`src/rtl/tl_pkg.sv`:
```
// Shared lamp encodings and phase codes for the actuated intersection controller.
package tl_pkg;

  localparam int unsigned LAMP_W  = 4;
  localparam int unsigned PHASE_W = 4;

  typedef logic [LAMP_W-1:0] lamp_t;

  // One-hot lamp heads {Left, Green, Yellow, Red}, plus dark for flash off-half
  localparam lamp_t LEFT_GREEN     = 4'b1000;
  localparam lamp_t STRAIGHT_GREEN = 4'b0100;
  localparam lamp_t YELLOW         = 4'b0010;
  localparam lamp_t RED            = 4'b0001;
  localparam lamp_t DARK           = 4'b0000;

  // Phase codes are visible on the phase output; keep them stable for decoders
  typedef enum logic [PHASE_W-1:0] {
    ALLRED_NS   = 4'd0,
    NS_LEFT     = 4'd1,
    NS_LEFT_YEL = 4'd2,
    NS_STR      = 4'd3,
    NS_YEL      = 4'd4,
    ALLRED_EW   = 4'd5,
    EW_LEFT     = 4'd6,
    EW_LEFT_YEL = 4'd7,
    EW_STR      = 4'd8,
    EW_YEL      = 4'd9,
    FLASH       = 4'd10
  } tl_state_e;

endpackage

```
`src/rtl/traffic_light_actuated_if.sv`:
```
// Sensor inputs and lamp/phase outputs between the front-end, controller and lamp drivers.
interface traffic_light_actuated_if;
  import tl_pkg::*;

  logic                ns_left_req;
  logic                ew_left_req;
  logic                ns_car;
  logic                ew_car;
  logic                flash_mode;
  lamp_t               north_tl;
  lamp_t               south_tl;
  lamp_t               east_tl;
  lamp_t               west_tl;
  logic [PHASE_W-1:0]  phase;

  // Sensor side: drives requests, observes lamps
  modport master (
    output ns_left_req, ew_left_req, ns_car, ew_car, flash_mode,
    input  north_tl, south_tl, east_tl, west_tl, phase
  );

  // Controller side
  modport slave (
    input  ns_left_req, ew_left_req, ns_car, ew_car, flash_mode,
    output north_tl, south_tl, east_tl, west_tl, phase
  );
endinterface

```
`src/rtl/tl_phase_timer.sv`:
```
// Phase counter: clears on request, otherwise counts up (saturating), and
// compares against a selected end value and the minimum-green threshold.
module tl_phase_timer #(
  parameter int unsigned CNT_W = 8
) (
  input  logic             clk,
  input  logic             reset,
  input  logic             clr_i,
  input  logic [CNT_W-1:0] end_m1_i,
  input  logic [CNT_W-1:0] min_m1_i,
  output logic             done_o,
  output logic             min_o
);

  logic [CNT_W-1:0] cnt_q, cnt_d;

  // Next count: clear wins, never wraps
  always_comb begin
    cnt_d = cnt_q;
    if (clr_i) begin
      cnt_d = '0;
    end else if (cnt_q != {CNT_W{1'b1}}) begin
      cnt_d = cnt_q + CNT_W'(1);
    end
  end

  // Counter register
  always_ff @(posedge clk) begin
    if (reset) begin
      cnt_q <= '0;
    end else begin
      cnt_q <= cnt_d;
    end
  end

  assign done_o = (cnt_q == end_m1_i);
  assign min_o  = (cnt_q >= min_m1_i);

endmodule

```
`src/rtl/traffic_light_actuated.sv`:
```
// Demand-actuated four-way controller: left arrows on latched demand, straight
// green between min and max length, all-red clearance, flash via all-red.
module traffic_light_actuated
  import tl_pkg::*;
#(
  parameter int unsigned LEFT_TIME    = 5,
  parameter int unsigned MIN_GREEN    = 4,
  parameter int unsigned MAX_GREEN    = 12,
  parameter int unsigned YELLOW_TIME  = 2,
  parameter int unsigned ALL_RED_TIME = 1,
  parameter int unsigned FLASH_HALF   = 3,
  parameter int unsigned CNT_W        = 8
) (
  input  logic                     clk,
  input  logic                     reset,
  traffic_light_actuated_if.slave  bus
);

  localparam logic [CNT_W-1:0] LEFT_M1   = CNT_W'(LEFT_TIME - 1);
  localparam logic [CNT_W-1:0] MIN_M1    = CNT_W'(MIN_GREEN - 1);
  localparam logic [CNT_W-1:0] MAX_M1    = CNT_W'(MAX_GREEN - 1);
  localparam logic [CNT_W-1:0] YEL_M1    = CNT_W'(YELLOW_TIME - 1);
  localparam logic [CNT_W-1:0] ALLRED_M1 = CNT_W'(ALL_RED_TIME - 1);
  localparam logic [CNT_W-1:0] FLASH_M1  = CNT_W'(FLASH_HALF - 1);

  tl_state_e        state_q, state_d;
  logic             blink_q, blink_d;
  logic             ns_pend_q, ns_pend_d;
  logic             ew_pend_q, ew_pend_d;
  logic [CNT_W-1:0] end_m1;
  logic             tmr_clr;
  logic             tmr_done;
  logic             tmr_min;
  lamp_t            ns_lamp;
  lamp_t            ew_lamp;

  tl_phase_timer #(.CNT_W(CNT_W)) u_timer (
    .clk      (clk),
    .reset    (reset),
    .clr_i    (tmr_clr),
    .end_m1_i (end_m1),
    .min_m1_i (MIN_M1),
    .done_o   (tmr_done),
    .min_o    (tmr_min)
  );

  // Duration the timer compares against in the current state
  always_comb begin
    end_m1 = ALLRED_M1;
    case (state_q)
      NS_LEFT, EW_LEFT:                     end_m1 = LEFT_M1;
      NS_LEFT_YEL, EW_LEFT_YEL,
      NS_YEL, EW_YEL:                       end_m1 = YEL_M1;
      NS_STR, EW_STR:                       end_m1 = MAX_M1;
      FLASH:                                end_m1 = FLASH_M1;
      default:                              end_m1 = ALLRED_M1;
    endcase
  end

  // Next state, timer clear, blink and demand latches
  always_comb begin
    state_d = state_q;
    case (state_q)
      ALLRED_NS:   if (tmr_done) state_d = bus.flash_mode ? FLASH :
                                           (ns_pend_q ? NS_LEFT : NS_STR);
      NS_LEFT:     if (tmr_done) state_d = NS_LEFT_YEL;
      NS_LEFT_YEL: if (tmr_done) state_d = NS_STR;
      NS_STR:      if (tmr_done || (tmr_min && (bus.ew_car || ew_pend_q)))
                     state_d = NS_YEL;
      NS_YEL:      if (tmr_done) state_d = ALLRED_EW;
      ALLRED_EW:   if (tmr_done) state_d = bus.flash_mode ? FLASH :
                                           (ew_pend_q ? EW_LEFT : EW_STR);
      EW_LEFT:     if (tmr_done) state_d = EW_LEFT_YEL;
      EW_LEFT_YEL: if (tmr_done) state_d = EW_STR;
      EW_STR:      if (tmr_done || (tmr_min && (bus.ns_car || ns_pend_q)))
                     state_d = EW_YEL;
      EW_YEL:      if (tmr_done) state_d = ALLRED_NS;
      FLASH:       if (!bus.flash_mode) state_d = ALLRED_NS;
      default:     state_d = ALLRED_NS;
    endcase

    // Counter restarts on every state change and on each blink toggle
    tmr_clr = (state_d != state_q) || ((state_q == FLASH) && tmr_done);

    // Blink sits at 1 outside FLASH so it reads 1 on entry
    blink_d = 1'b1;
    if (state_q == FLASH) begin
      blink_d = tmr_done ? ~blink_q : blink_q;
    end

    // Demand latches: set outside the served left phase, clear on entry wins
    ns_pend_d = ns_pend_q;
    if (bus.ns_left_req && (state_q != NS_LEFT)) ns_pend_d = 1'b1;
    if ((state_d == NS_LEFT) && (state_q != NS_LEFT)) ns_pend_d = 1'b0;

    ew_pend_d = ew_pend_q;
    if (bus.ew_left_req && (state_q != EW_LEFT)) ew_pend_d = 1'b1;
    if ((state_d == EW_LEFT) && (state_q != EW_LEFT)) ew_pend_d = 1'b0;
  end

  // State, blink and demand registers
  always_ff @(posedge clk) begin
    if (reset) begin
      state_q   <= ALLRED_NS;
      blink_q   <= 1'b1;
      ns_pend_q <= 1'b0;
      ew_pend_q <= 1'b0;
    end else begin
      state_q   <= state_d;
      blink_q   <= blink_d;
      ns_pend_q <= ns_pend_d;
      ew_pend_q <= ew_pend_d;
    end
  end

  // Moore lamp decode from registered state
  always_comb begin
    ns_lamp = RED;
    ew_lamp = RED;
    case (state_q)
      NS_LEFT:     ns_lamp = LEFT_GREEN;
      NS_LEFT_YEL: ns_lamp = YELLOW;
      NS_STR:      ns_lamp = STRAIGHT_GREEN;
      NS_YEL:      ns_lamp = YELLOW;
      EW_LEFT:     ew_lamp = LEFT_GREEN;
      EW_LEFT_YEL: ew_lamp = YELLOW;
      EW_STR:      ew_lamp = STRAIGHT_GREEN;
      EW_YEL:      ew_lamp = YELLOW;
      FLASH: begin
        ns_lamp = blink_q ? YELLOW : DARK;
        ew_lamp = blink_q ? RED : DARK;
      end
      default: begin
        ns_lamp = RED;
        ew_lamp = RED;
      end
    endcase
  end

  assign bus.north_tl = ns_lamp;
  assign bus.south_tl = ns_lamp;
  assign bus.east_tl  = ew_lamp;
  assign bus.west_tl  = ew_lamp;
  assign bus.phase    = PHASE_W'(state_q);

endmodule

```
`src/flat_wrapper.sv`:
```
// flat-port wrapper written by rule: the top's interface ports become plain ports
module traffic_light_actuated_flat import tl_pkg::*;
#(
  parameter int unsigned LEFT_TIME    = 5,
  parameter int unsigned MIN_GREEN    = 4,
  parameter int unsigned MAX_GREEN    = 12,
  parameter int unsigned YELLOW_TIME  = 2,
  parameter int unsigned ALL_RED_TIME = 1,
  parameter int unsigned FLASH_HALF   = 3,
  parameter int unsigned CNT_W        = 8
)
  (clk, reset, bus_ns_left_req, bus_ew_left_req, bus_ns_car, bus_ew_car, bus_flash_mode, bus_north_tl, bus_south_tl, bus_east_tl, bus_west_tl, bus_phase);
  traffic_light_actuated_if bus_i ();
  input  logic clk;
  input  logic reset;
  input wire logic [$bits(bus_i.ns_left_req)-1:0] bus_ns_left_req;
  input wire logic [$bits(bus_i.ew_left_req)-1:0] bus_ew_left_req;
  input wire logic [$bits(bus_i.ns_car)-1:0] bus_ns_car;
  input wire logic [$bits(bus_i.ew_car)-1:0] bus_ew_car;
  input wire logic [$bits(bus_i.flash_mode)-1:0] bus_flash_mode;
  output wire logic [$bits(bus_i.north_tl)-1:0] bus_north_tl;
  output wire logic [$bits(bus_i.south_tl)-1:0] bus_south_tl;
  output wire logic [$bits(bus_i.east_tl)-1:0] bus_east_tl;
  output wire logic [$bits(bus_i.west_tl)-1:0] bus_west_tl;
  output wire logic [$bits(bus_i.phase)-1:0] bus_phase;
  assign bus_i.ns_left_req = bus_ns_left_req;
  assign bus_i.ew_left_req = bus_ew_left_req;
  assign bus_i.ns_car = bus_ns_car;
  assign bus_i.ew_car = bus_ew_car;
  assign bus_i.flash_mode = bus_flash_mode;
  assign bus_north_tl = bus_i.north_tl;
  assign bus_south_tl = bus_i.south_tl;
  assign bus_east_tl = bus_i.east_tl;
  assign bus_west_tl = bus_i.west_tl;
  assign bus_phase = bus_i.phase;
  traffic_light_actuated #(.LEFT_TIME(LEFT_TIME), .MIN_GREEN(MIN_GREEN), .MAX_GREEN(MAX_GREEN), .YELLOW_TIME(YELLOW_TIME), .ALL_RED_TIME(ALL_RED_TIME), .FLASH_HALF(FLASH_HALF), .CNT_W(CNT_W)) u_core (.clk(clk), .reset(reset), .bus(bus_i));
endmodule
```
`config.mk`:
```
export PLATFORM = ihp-sg13g2
export DESIGN_NAME = traffic_light_actuated_flat
export DESIGN_NICKNAME = d
export VERILOG_FILES = /design/src/rtl/tl_pkg.sv /design/src/rtl/traffic_light_actuated_if.sv /design/src/rtl/tl_phase_timer.sv /design/src/rtl/traffic_light_actuated.sv /design/src/flat_wrapper.sv
export SDC_FILE = /design/constraint.sdc
export NUM_CORES = 1
export LEC_CHECK = 0
export BUFFER_PORTS_ARGS = -buffer_cell sg13g2_buf_2
export CAP_MARGIN = 20
export CORE_MARGIN = 17
export CORE_UTILIZATION = 51
export CTS_CLUSTER_DIAMETER = 100
export CTS_CLUSTER_SIZE = 4
export DETAILED_ROUTE_END_ITERATION = 10
export PLACE_DENSITY_LB_ADDON = 0.1
export SYNTH_ARGS = -nofsm -noshare
export SYNTH_HDL_FRONTEND = slang
export SYNTH_SLANG_ARGS = --single-unit
export TNS_END_PERCENT = 30
```
`constraint.sdc`:
```
create_clock -name clk -period 1.54 [get_ports clk]
set_input_delay 0.308 -clock clk [delete_from_list [all_inputs] [get_ports clk]]
set_output_delay 0.308 -clock clk [all_outputs]
set_load 0.01 [all_outputs]
```
After elaboration in Yosys (flattened, before gate mapping). Memories as Yosys holds them, arrays and structs flattened. A register that Yosys moved wholly into a read port is not among the register bits. Cells that the tools add are included.

Bits in registers: 15. ROM bits: 64. Bits of input ports: 7. Output and inout port bits: 20. Word-level logic and storage cells: 67. Memories kept: 1.

Add/subtract/negate cells: 1. $lt $le $gt $ge: 1. Equality and inequality tests: 17. Multiplexer cells: 21. Bitwise gates (word level): 2. Reductions and logical operators: 19.

Memories: (no name shown) (depth 16, width 4, read ports 1, clocked after Yosys merged registers in 1, write ports 0, RTL line traffic_light_actuated.sv:50) `case (state_q)`.

Operators by type and width (count): two-way mux 4 bit (15); one-hot mux 4 bit (11 select lines) (1); one-hot mux 4 bit (4 select lines) (2); == test 4 x 3 -> 1 bit (second input constant) (5); == test 4 bit (second input constant) (3); OR reduction 2 bit (6); adder 8 x 1 -> 8 bit (second input constant) (1); == test 4 x 1 -> 1 bit (second input constant) (2); == test 4 x 2 -> 1 bit (second input constant) (2); == test 8 bit (1); greater-or-equal comparator 8 x 2 -> 1 bit (second input constant) (1); inequality test 8 bit (second input constant) (1); logical AND 1 bit (7); logical OR 1 bit (5); logical NOT 4 bit (1); two-way mux 2 bit (2); inequality test 4 x 1 -> 1 bit (second input constant) (1); inequality test 4 x 3 -> 1 bit (second input constant) (1); inequality test 4 bit (1); inverter 1 bit (2); two-way mux 1 bit (1).

Logic depth before layout (Yosys ltp). Gate-level depths: netlist (run 1).

Word-level depth: 8. Gate-level depth with buffers: 9. Mapped depth without buffers: 7.

Cells and area by module. Synthesis (run 1) repeated with hierarchy kept, for this count alone.

Cell total of the unflattened synthesis: 209. Area total of the unflattened synthesis: 2839.4 um^2.

Modules (own cells, without submodules): traffic_light_actuated (instances 1, cells an instance 129, area each 1703.6 um^2, sequential area each 538.9 um^2); tl_phase_timer (instances 1, cells an instance 80, area each 1135.8 um^2, sequential area each 391.9 um^2).

Worst setup path after synthesis (run 1). No wires, ideal clock.

Kind: reg-to-reg. From: register u_core.u_timer.cnt_q[4]. To: register u_core.u_timer.cnt_q[2]. Setup time: 0.138 ns. Arrival: 1.306 ns. Required time: 1.402 ns. Path slack: 0.096 ns. Cell stages (with the launch flop): 10. Path buffers: 2. Clock period less this slack: 1.444 ns. Cell sequence: dfrbpq_1 or4_1 nor2_2 and2_2 buf_8 nor2_2 or4_1 buf_8 xor2_1 nor4_2.

Word-level cells in the longest chain between the ends: 8. Elaborated cells on any way between the ends: 22. Those cells by class: order compare (1); eq/ne (3); mux (11); reduce/logical (7).

Ends and longest elaborated chain: start, declared (RTL line tl_phase_timer.sv:15) `logic [CNT_W-1:0] cnt_q, cnt_d;`; start signal, assigned (RTL line tl_phase_timer.sv:32) `cnt_q <= cnt_d;`; greater-or-equal comparator 8 x 2 -> 1 bit (RTL line tl_phase_timer.sv:37) `assign min_o = (cnt_q >= min_m1_i);`; logical AND 1 bit (on tied branches) (RTL line traffic_light_actuated.sv:75, traffic_light_actuated.sv:68); logical OR 1 bit (on tied branches) (RTL line traffic_light_actuated.sv:75, traffic_light_actuated.sv:68); two-way mux 4 bit (on tied branches) (RTL line traffic_light_actuated.sv:75, traffic_light_actuated.sv:68); one-hot mux 4 bit (11 select lines) (RTL line traffic_light_actuated.sv:63) `case (state_q)`; inequality test 4 bit (RTL line traffic_light_actuated.sv:83) `tmr_clr = (state_d != state_q) || ((state_q == FLASH) && tmr_done);`; logical OR 1 bit (RTL line traffic_light_actuated.sv:83); OR reduction 2 bit (no line).

Several ways; a longest one is shown, not always the timed one. A chain may end at the register's enable or synchronous reset.

Final worst setup path (run 1).
From: register u_core.u_timer.cnt_q[4]. To: register, netlist name u_core.end_m1[0].

Word-level cells in the longest chain between the ends: 6. Elaborated cells on any way between the ends: 18. Those cells by class: order compare (1); eq/ne (1); mux (12); reduce/logical (4).

Ends and longest elaborated chain (RTL line): greater-or-equal comparator 8 x 2 -> 1 bit (tl_phase_timer.sv:37); logical AND 1 bit (on tied branches) (traffic_light_actuated.sv:75, traffic_light_actuated.sv:68); logical OR 1 bit (on tied branches) (traffic_light_actuated.sv:75, traffic_light_actuated.sv:68); two-way mux 4 bit (on tied branches) (traffic_light_actuated.sv:75, traffic_light_actuated.sv:68); one-hot mux 4 bit (11 select lines) (*) (traffic_light_actuated.sv:63); two-way mux 4 bit (no line) (*).

Mark *: on every way between the ends. The rest lies on a longest branch, timed or not.

==> results.sh, run 1 <==
export IMPL_grt_overflow=0
export IMPL_rsz0062_at_grt="true"
export IMPL_clock_sink_count=19
export IMPL_grt_max_degree=9
export IMPL_die_x_um=102
export IMPL_setup_viol=0
export IMPL_fin_util=0.657
export IMPL_startpoint="u_core.u_timer.cnt_q[4]"
export IMPL_place_area_um2=2680
export IMPL_p_per_area_nw_per_um2=788
export IMPL_r2r_end="u_core.end_m1[0]"
export IMPL_fmax_ghz=0.664
export IMPL_clock_latency_ps=190
export IMPL_timing_reg2reg_setup_slack_ps=30
export IMPL_ys_seq_area_frac=0.390
export IMPL_finClkSkew_ps=3.55
export IMPL_route_metal4_wl_um=129
export IMPL_slew_violations=0
export IMPL_area_growth_pct=19.6
export IMPL_fin_crit_sh=0.978
export IMPL_coreArea_um2=4350
export IMPL_whs_path_depth=2
export IMPL_place_gp_congestion=0.490
export IMPL_tightest_slew_ps=195
export IMPL_synth_area_um2=2390
export IMPL_dieArea_um2=10500
export IMPL_drive_above_1_share=0.234
export IMPL_cts_tree="done"
export IMPL_initial_core_util=0.549
export IMPL_grt_pass1_wl_um=7420
export IMPL_globalRouteTotalUtil=0.0641
export IMPL_tapCellCount=0
export IMPL_p_total_uw=2250
export IMPL_synth_top_cell_area_share=0.390
export IMPL_wl_um=4680
export IMPL_drtAntennaViolNets=0
export IMPL_cts_buffers_inserted=5
export IMPL_drt_iter0_drc=78
export IMPL_timing_slew_headroom=0.922
export IMPL_min_from="reset"
export IMPL_ios=27
export IMPL_worstHoldEndpoint="u_core.bus.phase[2]"
export IMPL_end_kind="register"
export IMPL_fin_cells=222
export IMPL_hp_class="input pin to register"
export IMPL_vias=1267
export IMPL_post_route_min_period_ps=1510
export IMPL_post_drt_wl_per_cell_um=21.1
export IMPL_clockBufferDepth=2
export IMPL_rows=17
export IMPL_synth_area_leaders="dfrbpq_1 39%, a21oi_1 5.7%, xor2_1 4.9%"
export IMPL_wl_metal2_um=2420
export IMPL_dp_cells=209
export IMPL_avgSynthCellArea_um2=14.2
export IMPL_ys_warn_count=1
export IMPL_finalSetupTns_ps=0
export IMPL_path_class="register to register"
export IMPL_h_tree_depth=2
export IMPL_critPathMaxFanout=5
export IMPL_root_buffer="buf_2"
export IMPL_design_area_um2=2860
export IMPL_synth_seq_cells=19
export IMPL_finalHoldViolations=0
export IMPL_hpwl_um=3670
export IMPL_hold_buffers=0
export IMPL_status="finished clean"
export IMPL_drc=0
export IMPL_antenna_found_initial=0
export IMPL_crit_required_ps=1620
export IMPL_antenna_cells=0
export IMPL_drv_fanout=0
export IMPL_arrival_ps=1580
export IMPL_p_leak_uw=0.106
export IMPL_num_fill_cells=235
export IMPL_first_global_vias=1241
export IMPL_start_kind="register"
export IMPL_r2r_start="u_core.u_timer.cnt_q[4]"
export IMPL_postSynthCellCount=168
export IMPL_rr_worst_depth=8
export IMPL_drt_pass1_iterations=4
export IMPL_nets=230
export IMPL_maxCapViolCount=0
export IMPL_port_buffers=26
export IMPL_wl_metal3_um=2120
export IMPL_clkTransAtPathRegs_ps=60
export IMPL_peakVddDrop_mv=5.56
export IMPL_vias_per_cell=5.71
export IMPL_synth_top_area_cell="dfrbpq_1"
export IMPL_die_h_um=102
export IMPL_yosys_cell_types_count=34
[per-stage QoR]
stage / hold WS, ps / worst slack, ps
after global placement: 306 / -15.5
final: 306 / 34.5
after detailed placement: 328 / -81.3
after CTS: 303 / 11.1
after floorplan: 285 / 96.5
after global routing: 293 / -37.8
[worst max-delay path, cell delays in order, from the launching register on]
cell      delay, ps
dfrbpq_2        200
or4_1           240
or4_1           200
o21ai_1          50
a21oi_1          80
or4_1           210
buf_8           100
o21ai_1         130
mux2_1          190
[layout by cell type (no fill, tap or decap), drive strengths merged]
master,n
nor2,14
xnor2,1
nand4,3
nand3b,1
or2,7
nor4,3
nand2b,9
inv,8
nand2,15
a21o,2
nor2b,3
and4,2
a21oi,15
or4,3
mux2,1
dfrbpq,19
xor2,8
buf,49
or3,1
and2,6
o21ai,9
nand3,11
a22oi,3
tiehi,19
nor3,9
a221oi,1
[repair_timing]
item / CTS / global route
gates resized for setup: 1 / 10
pin swaps: 2 / 9
setup buffers: 5 / 2
setup endpoints to repair: 8 / 17
[cells by family after synthesis]
group / share of synthesized area
buf+inv: 0.0798
simple gates: 0.343
compound gates: 0.122
xor+xnor: 0.0547
flops: 0.390
mux: 0.00760
other cells: 0.00304
[flip-flops by register name, indices dropped and copies added, names as in the netlist]
name / cells
u_core.blink_q: 1
u_core.bus.phase: 4
u_core.end_m1: 4
u_core.ew_pend_q: 1
u_core.ns_pend_q: 1
u_core.u_timer.cnt_q: 8
[worst max-delay path by stage]
stage                         endpoint
2_1_floorplan  u_core.u_timer.cnt_q[2]
3_3_place_gp   u_core.u_timer.cnt_q[6]
3_5_place_dp   u_core.u_timer.cnt_q[7]
4_1_cts               u_core.end_m1[0]
5_1_grt               u_core.ns_pend_q
6_report              u_core.end_m1[0]
[cells in the mapped netlist]
| cell | instances |
|---|---|
| a21oi_1 | 15 |
| xor2_1 | 8 |
| nand3_1 | 11 |
| dfrbpq_1 | 19 |
| nor3_2 | 1 |
| nor2_2 | 2 |
| nor3_1 | 8 |
| or4_1 | 3 |
| nand3b_1 | 1 |
| or2_1 | 7 |
| and2_1 | 5 |
| buf_1 | 10 |
| a21o_1 | 2 |
| nor2b_1 | 3 |
| inv_1 | 7 |
| buf_8 | 3 |
| nor2_1 | 12 |
| a221oi_1 | 1 |
| tiehi | 1 |
| nand2_1 | 14 |
| buf_2 | 1 |
| or3_2 | 1 |
| nand2b_1 | 8 |
| and4_1 | 2 |
| a22oi_1 | 3 |
| nor4_1 | 2 |
| xnor2_1 | 1 |
| nor4_2 | 1 |
| nand4_1 | 3 |
| mux2_1 | 1 |
| o21ai_1 | 9 |
| and2_2 | 1 |
| nand2b_2 | 1 |
| nand2_2 | 1 |
[report_power, final]
part | switching (µW) | internal (µW) | total, µW
logic | 647 | 559 | 1210
clock network | 106 | 66.5 | 173
registers | 62.7 | 810 | 873
[final cells by class]
class                           count  area [µm²]  share of cell area
Multi-Input combinational cell    127        1290               0.451
Clock buffer                        5        45.4              0.0159
Tie cell                           19         138              0.0483
Inverter                            7        38.1              0.0133
Sequential cell                    19         936               0.328
Timing Repair Buffer               44         405               0.142
Clock inverter                      1        5.44             0.00191
[per-layer routing]
| metal | GRT usage | share of wire |
|---|---|---|
| Metal5 | 0 | 0 |
| Metal4 | 0 | 0.028 |
| Metal3 | 0.107 | 0.45 |
| Metal2 | 0.155 | 0.52 |
Power figures use the tool's default switching activity.
==> run 2: changes to the inputs <==
Settings changed: BUFFER_PORTS_ARGS -buffer_cell sg13g2_buf_2 to unset, CORE_UTILIZATION 51 to 56, DONT_BUFFER_PORTS set to 1.
==> run 2 against run 1 <==
Clock-buffer cell count is the same. Wire length fell by 0.53%. Flip-flop and latch count unchanged. Via count is 3.4% lower. Sequential power is 0.7% lower. Clock skew grew 14 ps. Largest power group unchanged. Highest routed layer is now Metal5.
==> results.sh, run 2 (synthesis results as in run 1) <==
export IMPL_status="finished clean"
export IMPL_place_ws_ps=-37.5
export IMPL_critical_path_depth=8
export IMPL_drt_iter0_drc=86
export IMPL_h_tree_depth=2
export IMPL_cts_tree="done"
export IMPL_largest_reg_flops=8
export IMPL_layout_common_cells="19 x tiehi, 17 x buf_1, 17 x dfrbpq_1, 14 x a21oi_1, 13 x nand2_1"
export IMPL_dieArea_um2=9860
export IMPL_drive_above_1_share=0.155
export IMPL_peakVddDrop_mv=14.5
export IMPL_vias_per_cell=6.12
export IMPL_p_per_area_nw_per_um2=817
export IMPL_critPathMaxFanout=8
export IMPL_fmax_ghz=0.661
export IMPL_fin_crit_sh=0.983
export IMPL_root_buffer="buf_2"
export IMPL_drc=0
export IMPL_port_buffers=0
export IMPL_hpwl_um=3610
export IMPL_vias=1224
export IMPL_rows=16
export IMPL_arrival_ps=1580
export IMPL_cts_buffers_inserted=5
export IMPL_slowest_stage="or4_1"
export IMPL_clockBufferDepth=2
export IMPL_crit_required_ps=1610
export IMPL_top_register="u_core.u_timer.cnt_q"
export IMPL_fin_cells=200
export IMPL_path_delay_family="simple AND/OR/NAND/NOR gates"
export IMPL_post_drt_wl_per_cell_um=23.3
export IMPL_finalHoldViolations=0
export IMPL_maxCapViolCount=0
export IMPL_p_leak_uw=0.0857
export IMPL_area_growth_pct=12.5
export IMPL_crit_buf_inv=1
export IMPL_num_fill_cells=209
export IMPL_grt_pass1_wl_um=7370
export IMPL_tapCellCount=0
export IMPL_grt_max_degree=9
export IMPL_end_kind="register"
export IMPL_finClkSkew_ps=17.6
export IMPL_rsz0062_at_grt="true"
export IMPL_hp_class="input pin to register"
export IMPL_first_global_vias=1227
export IMPL_initial_core_util=0.609
export IMPL_final_common_cell="tiehi"
export IMPL_antenna_found_initial=0
export IMPL_r2r_start="u_core.u_timer.cnt_q[4]"
export IMPL_endpoint="u_core.end_m1[0]"
export IMPL_dp_cells=189
export IMPL_critPathMaxStageDelay_ps=240
export IMPL_place_gp_congestion=0.445
export IMPL_tightest_slew_ps=233
export IMPL_coreArea_um2=3920
export IMPL_cp_common_cell="or4_1"
export IMPL_grt_overflow=0
export IMPL_globalRouteTotalUtil=0.0706
export IMPL_design_area_um2=2690
export IMPL_timing_slew_headroom=0.907
export IMPL_fin_ws_ps=26.6
export IMPL_clkTransAtPathRegs_ps=70
export IMPL_hold_buffers=0
export IMPL_slew_violations=0
export IMPL_nets=208
export IMPL_die_x_um=99.3
export IMPL_drtAntennaViolNets=0
export IMPL_clock_latency_ps=200
export IMPL_start_kind="register"
export IMPL_place_area_um2=2510
export IMPL_timing_reg2reg_setup_slack_ps=30
export IMPL_rr_worst_depth=8
export IMPL_drv_fanout=0
export IMPL_path_class="register to register"
export IMPL_clock_sink_count=19
export IMPL_drt_pass1_iterations=4
export IMPL_wl_um=4650
export IMPL_whs_ps=169
export IMPL_path_cells="or4_1, nor2_2, nand2_2, and4_1, or4_1, buf_8, o21ai_1, mux2_1"
export IMPL_antenna_cells=0
export IMPL_setup_viol=0
export IMPL_die_h_um=99.3
export IMPL_post_route_min_period_ps=1510
export IMPL_r2r_end="u_core.end_m1[0]"
export IMPL_startpoint="u_core.u_timer.cnt_q[4]"
export IMPL_ios=27
[run 2: power by group]
group	internal (µW)	switching, µW
registers	809	58.8
clock network	66.8	115
logic	493	655
total	1370	828
[run 2: metrics by stage]
step           utilization  total power, µW  setup TNS (ps)
2_1_floorplan            -             1710               0
3_3_place_gp         0.639             1810               0
3_5_place_dp         0.639             1840            -175
4_1_cts              0.658             2090           -5.37
5_1_grt              0.686             2340            -162
6_report             0.686             2200               0
[run 2: how the worst min path moves through the flow]
| stage | end | cells after the start | from |
|---|---|---|---|
| after detailed placement | u_core.u_timer.cnt_q[7] | 2 | u_core.u_timer.cnt_q[7] |
| after floorplan | u_core.u_timer.cnt_q[7] | 2 | u_core.u_timer.cnt_q[7] |
| after global routing | u_core.bus.phase[2] | 1 | reset |
| after CTS | u_core.bus.phase[2] | 1 | reset |
| after global placement | u_core.u_timer.cnt_q[7] | 2 | u_core.u_timer.cnt_q[7] |
| final | u_core.bus.phase[2] | 1 | reset |
[run 2: metal layers]
metal / track usage / routed length, µm
Metal2: 0.186 / 2400
Metal3: 0.104 / 1980
Metal4: 0.00302 / 247
Metal5: 0 / 30
[run 2: layout make-up]
cell class | count | area, µm² | share of cell area
clock inverters | 1 | 5.44 | 0.00203
multi-input cells | 127 | 1330 | 0.494
tie cells | 19 | 138 | 0.0513
inverters | 7 | 39.9 | 0.0149
clock buffers | 5 | 45.4 | 0.0169
flip-flops and latches | 19 | 934 | 0.348
repair buffers | 22 | 198 | 0.0736
[run 2: what timing repair did]
| action | CTS | global route |
|---|---|---|
| setup endpoints to repair | 9 | 16 |
| pin swaps | 2 | 10 |
| endpoints found under the hold margin | 0 | 0 |
| setup buffers | 1 | 4 |
| gates resized for setup | 0 | 16 |
==> run 3: changes to the inputs <==
Settings changed: CORE_ASPECT_RATIO set to 0.6, CORE_UTILIZATION 56 to 31, CTS_CLUSTER_SIZE 4 to 6.
==> run 3 against run 2 <==
Critical path type unchanged. Critical path depth stayed put. Sequential share of layout area is 0.14 points lower. First-iteration DRC count is 14% lower. Die area is 52% higher. Clock-buffer cell count stayed put. Utilization is 31 points lower. Wire length is 5.3% higher. Fmax is 0.65% lower. Worst setup slack worse by 10 ps. Register-to-register slack hardly changed. Via count is 4.0% lower.
==> results.sh, run 3 (synthesis results as in run 1) <==
export IMPL_top_usage_layer="Metal2"
export IMPL_critPathMaxFanout=8
export IMPL_critical_path_depth=8
export IMPL_grt_pass1_wl_um=7840
export IMPL_rsz0062_at_grt="true"
export IMPL_status="finished clean"
export IMPL_grt_metal4_usage=0
export IMPL_peakVddDrop_mv=5.23
export IMPL_p_leak_uw=0.292
export IMPL_p_total_uw=2220
export IMPL_area_growth_pct=12.8
export IMPL_largest_reg_flops=8
export IMPL_rows=17
export IMPL_slew_violations=0
export IMPL_critPathMaxStageDelay_ps=240
export IMPL_maxCapViolCount=0
export IMPL_fin_crit_sh=0.989
export IMPL_drtAntennaViolNets=0
export IMPL_antenna_cells=0
export IMPL_cp_common_cell="or4_1"
export IMPL_path_class="register to register"
export IMPL_ios=27
export IMPL_fmax_ghz=0.656
export IMPL_antenna_found_initial=0
export IMPL_coreArea_um2=7250
export IMPL_drv_fanout=0
export IMPL_clockBufferDepth=2
export IMPL_top_register="u_core.u_timer.cnt_q"
export IMPL_clock_sink_count=19
export IMPL_clkTransAtPathRegs_ps=40
export IMPL_metal2_usage=0.101
export IMPL_use_metal3=0.0905
export IMPL_place_gp_congestion=0.464
export IMPL_tightest_slew_ps=267
export IMPL_die_x_um=147
export IMPL_nets=210
export IMPL_path_cells="or4_1, or4_1, o21ai_1, a21oi_1, or4_1, buf_8, o21ai_1, mux2_1"
export IMPL_wl_metal2_um=2160
export IMPL_drt_pass1_iterations=4
export IMPL_grt_overflow=0
export IMPL_grt_max_degree=9
export IMPL_post_route_min_period_ps=1520
export IMPL_layout_common_cells="19 x tiehi, 18 x buf_1, 18 x dfrbpq_1, 14 x nand2_1, 13 x a21oi_1"
export IMPL_wl_metal3_um=2650
export IMPL_arrival_ps=1600
export IMPL_hp_class="input pin to register"
export IMPL_initial_core_util=0.329
export IMPL_hpwl_um=3890
export IMPL_root_buffer="buf_4"
export IMPL_fin_cells=202
export IMPL_h_tree_depth=2
export IMPL_dp_cells=191
export IMPL_post_drt_wl_per_cell_um=24.3
export IMPL_start_kind="register"
export IMPL_globalRouteTotalUtil=0.0476
export IMPL_drc=0
export IMPL_cts_tree="done"
export IMPL_port_buffers=0
export IMPL_slowest_stage="or4_1"
export IMPL_rr_worst_depth=8
export IMPL_path_delay_family="simple AND/OR/NAND/NOR gates"
export IMPL_clock_latency_ps=190
export IMPL_timing_slew_headroom=0.893
export IMPL_vias_per_cell=5.82
export IMPL_route_metal4_wl_um=85
export IMPL_wl_um=4900
export IMPL_whs_path_depth=1
export IMPL_vias=1175
export IMPL_drt_iter0_drc=74
export IMPL_end_kind="register"
export IMPL_setup_viol=0
export IMPL_finClkSkew_ps=7.05
export IMPL_crit_required_ps=1610
export IMPL_p_per_area_nw_per_um2=826
export IMPL_crit_buf_inv=1
export IMPL_first_global_vias=1229
export IMPL_num_fill_cells=483
export IMPL_final_common_cell="tiehi"
export IMPL_dieArea_um2=15000
export IMPL_finalHoldViolations=0
export IMPL_drive_above_1_share=0.124
export IMPL_cts_buffers_inserted=5
export IMPL_die_h_um=102
export IMPL_tapCellCount=0
==> run 3: per-layer routing <==
| layer | share of wire | vias up |
|---|---|---|
| Metal5 | 0 | - |
| Metal4 | 0.017 | 0 |
| Metal3 | 0.54 | 18 |
| Metal2 | 0.44 | 524 |
| Metal1 | - | 633 |
==> run 3: cell type report <==
| cell class | instances | area (µm²) | share of cell area |
|---|---|---|---|
| clock buffer | 5 | 72.6 | 0.0270 |
| clock inverter | 1 | 5.44 | 0.00202 |
| inverter | 7 | 38.1 | 0.0142 |
| multi-input combinational | 127 | 1290 | 0.480 |
| sequential | 19 | 933 | 0.346 |
| tie | 19 | 138 | 0.0512 |
| timing repair buffer | 24 | 214 | 0.0795 |
==> run 3: power by group <==
group          total (µW)  switching, µW  internal, µW
clock network         236            114           121
registers             876           62.7           813
logic                1110            629           482
total                2220            806          1420
==> run 3: path summary, 6_finish.rpt <==
check | slack [ps] | endpoint | startpoint
worst max-delay path | 20 | u_core.end_m1[0] | u_core.u_timer.cnt_q[5]
worst min-delay path | 170 | u_core.bus.phase[2] | reset
worst max register to register | 20 | u_core.end_m1[0] | u_core.u_timer.cnt_q[5]
worst min register to register | 360 | u_core.ew_pend_q | u_core.ew_pend_q
==> run 3: metrics by stage <==
step                      hold WS, ps  utilization  TNS [ps]  area [µm²]  setup WS (ps)
after floorplan                   285            -         0        2520           96.5
after global placement            348        0.348     -39.7        2520          -26.3
after detailed placement          350        0.348      -125        2520          -38.4
after CTS                         164        0.366         0        2650           3.31
after global routing              152        0.371      -744        2690          -86.5
final                             168        0.371         0        2690           16.6
==> run 3: what timing repair did <==
item	in CTS	in global routing
pin swaps	3	8
gates resized for setup	1	7
setup endpoints to repair	8	12
setup buffers	4	1
hold buffers	0	0
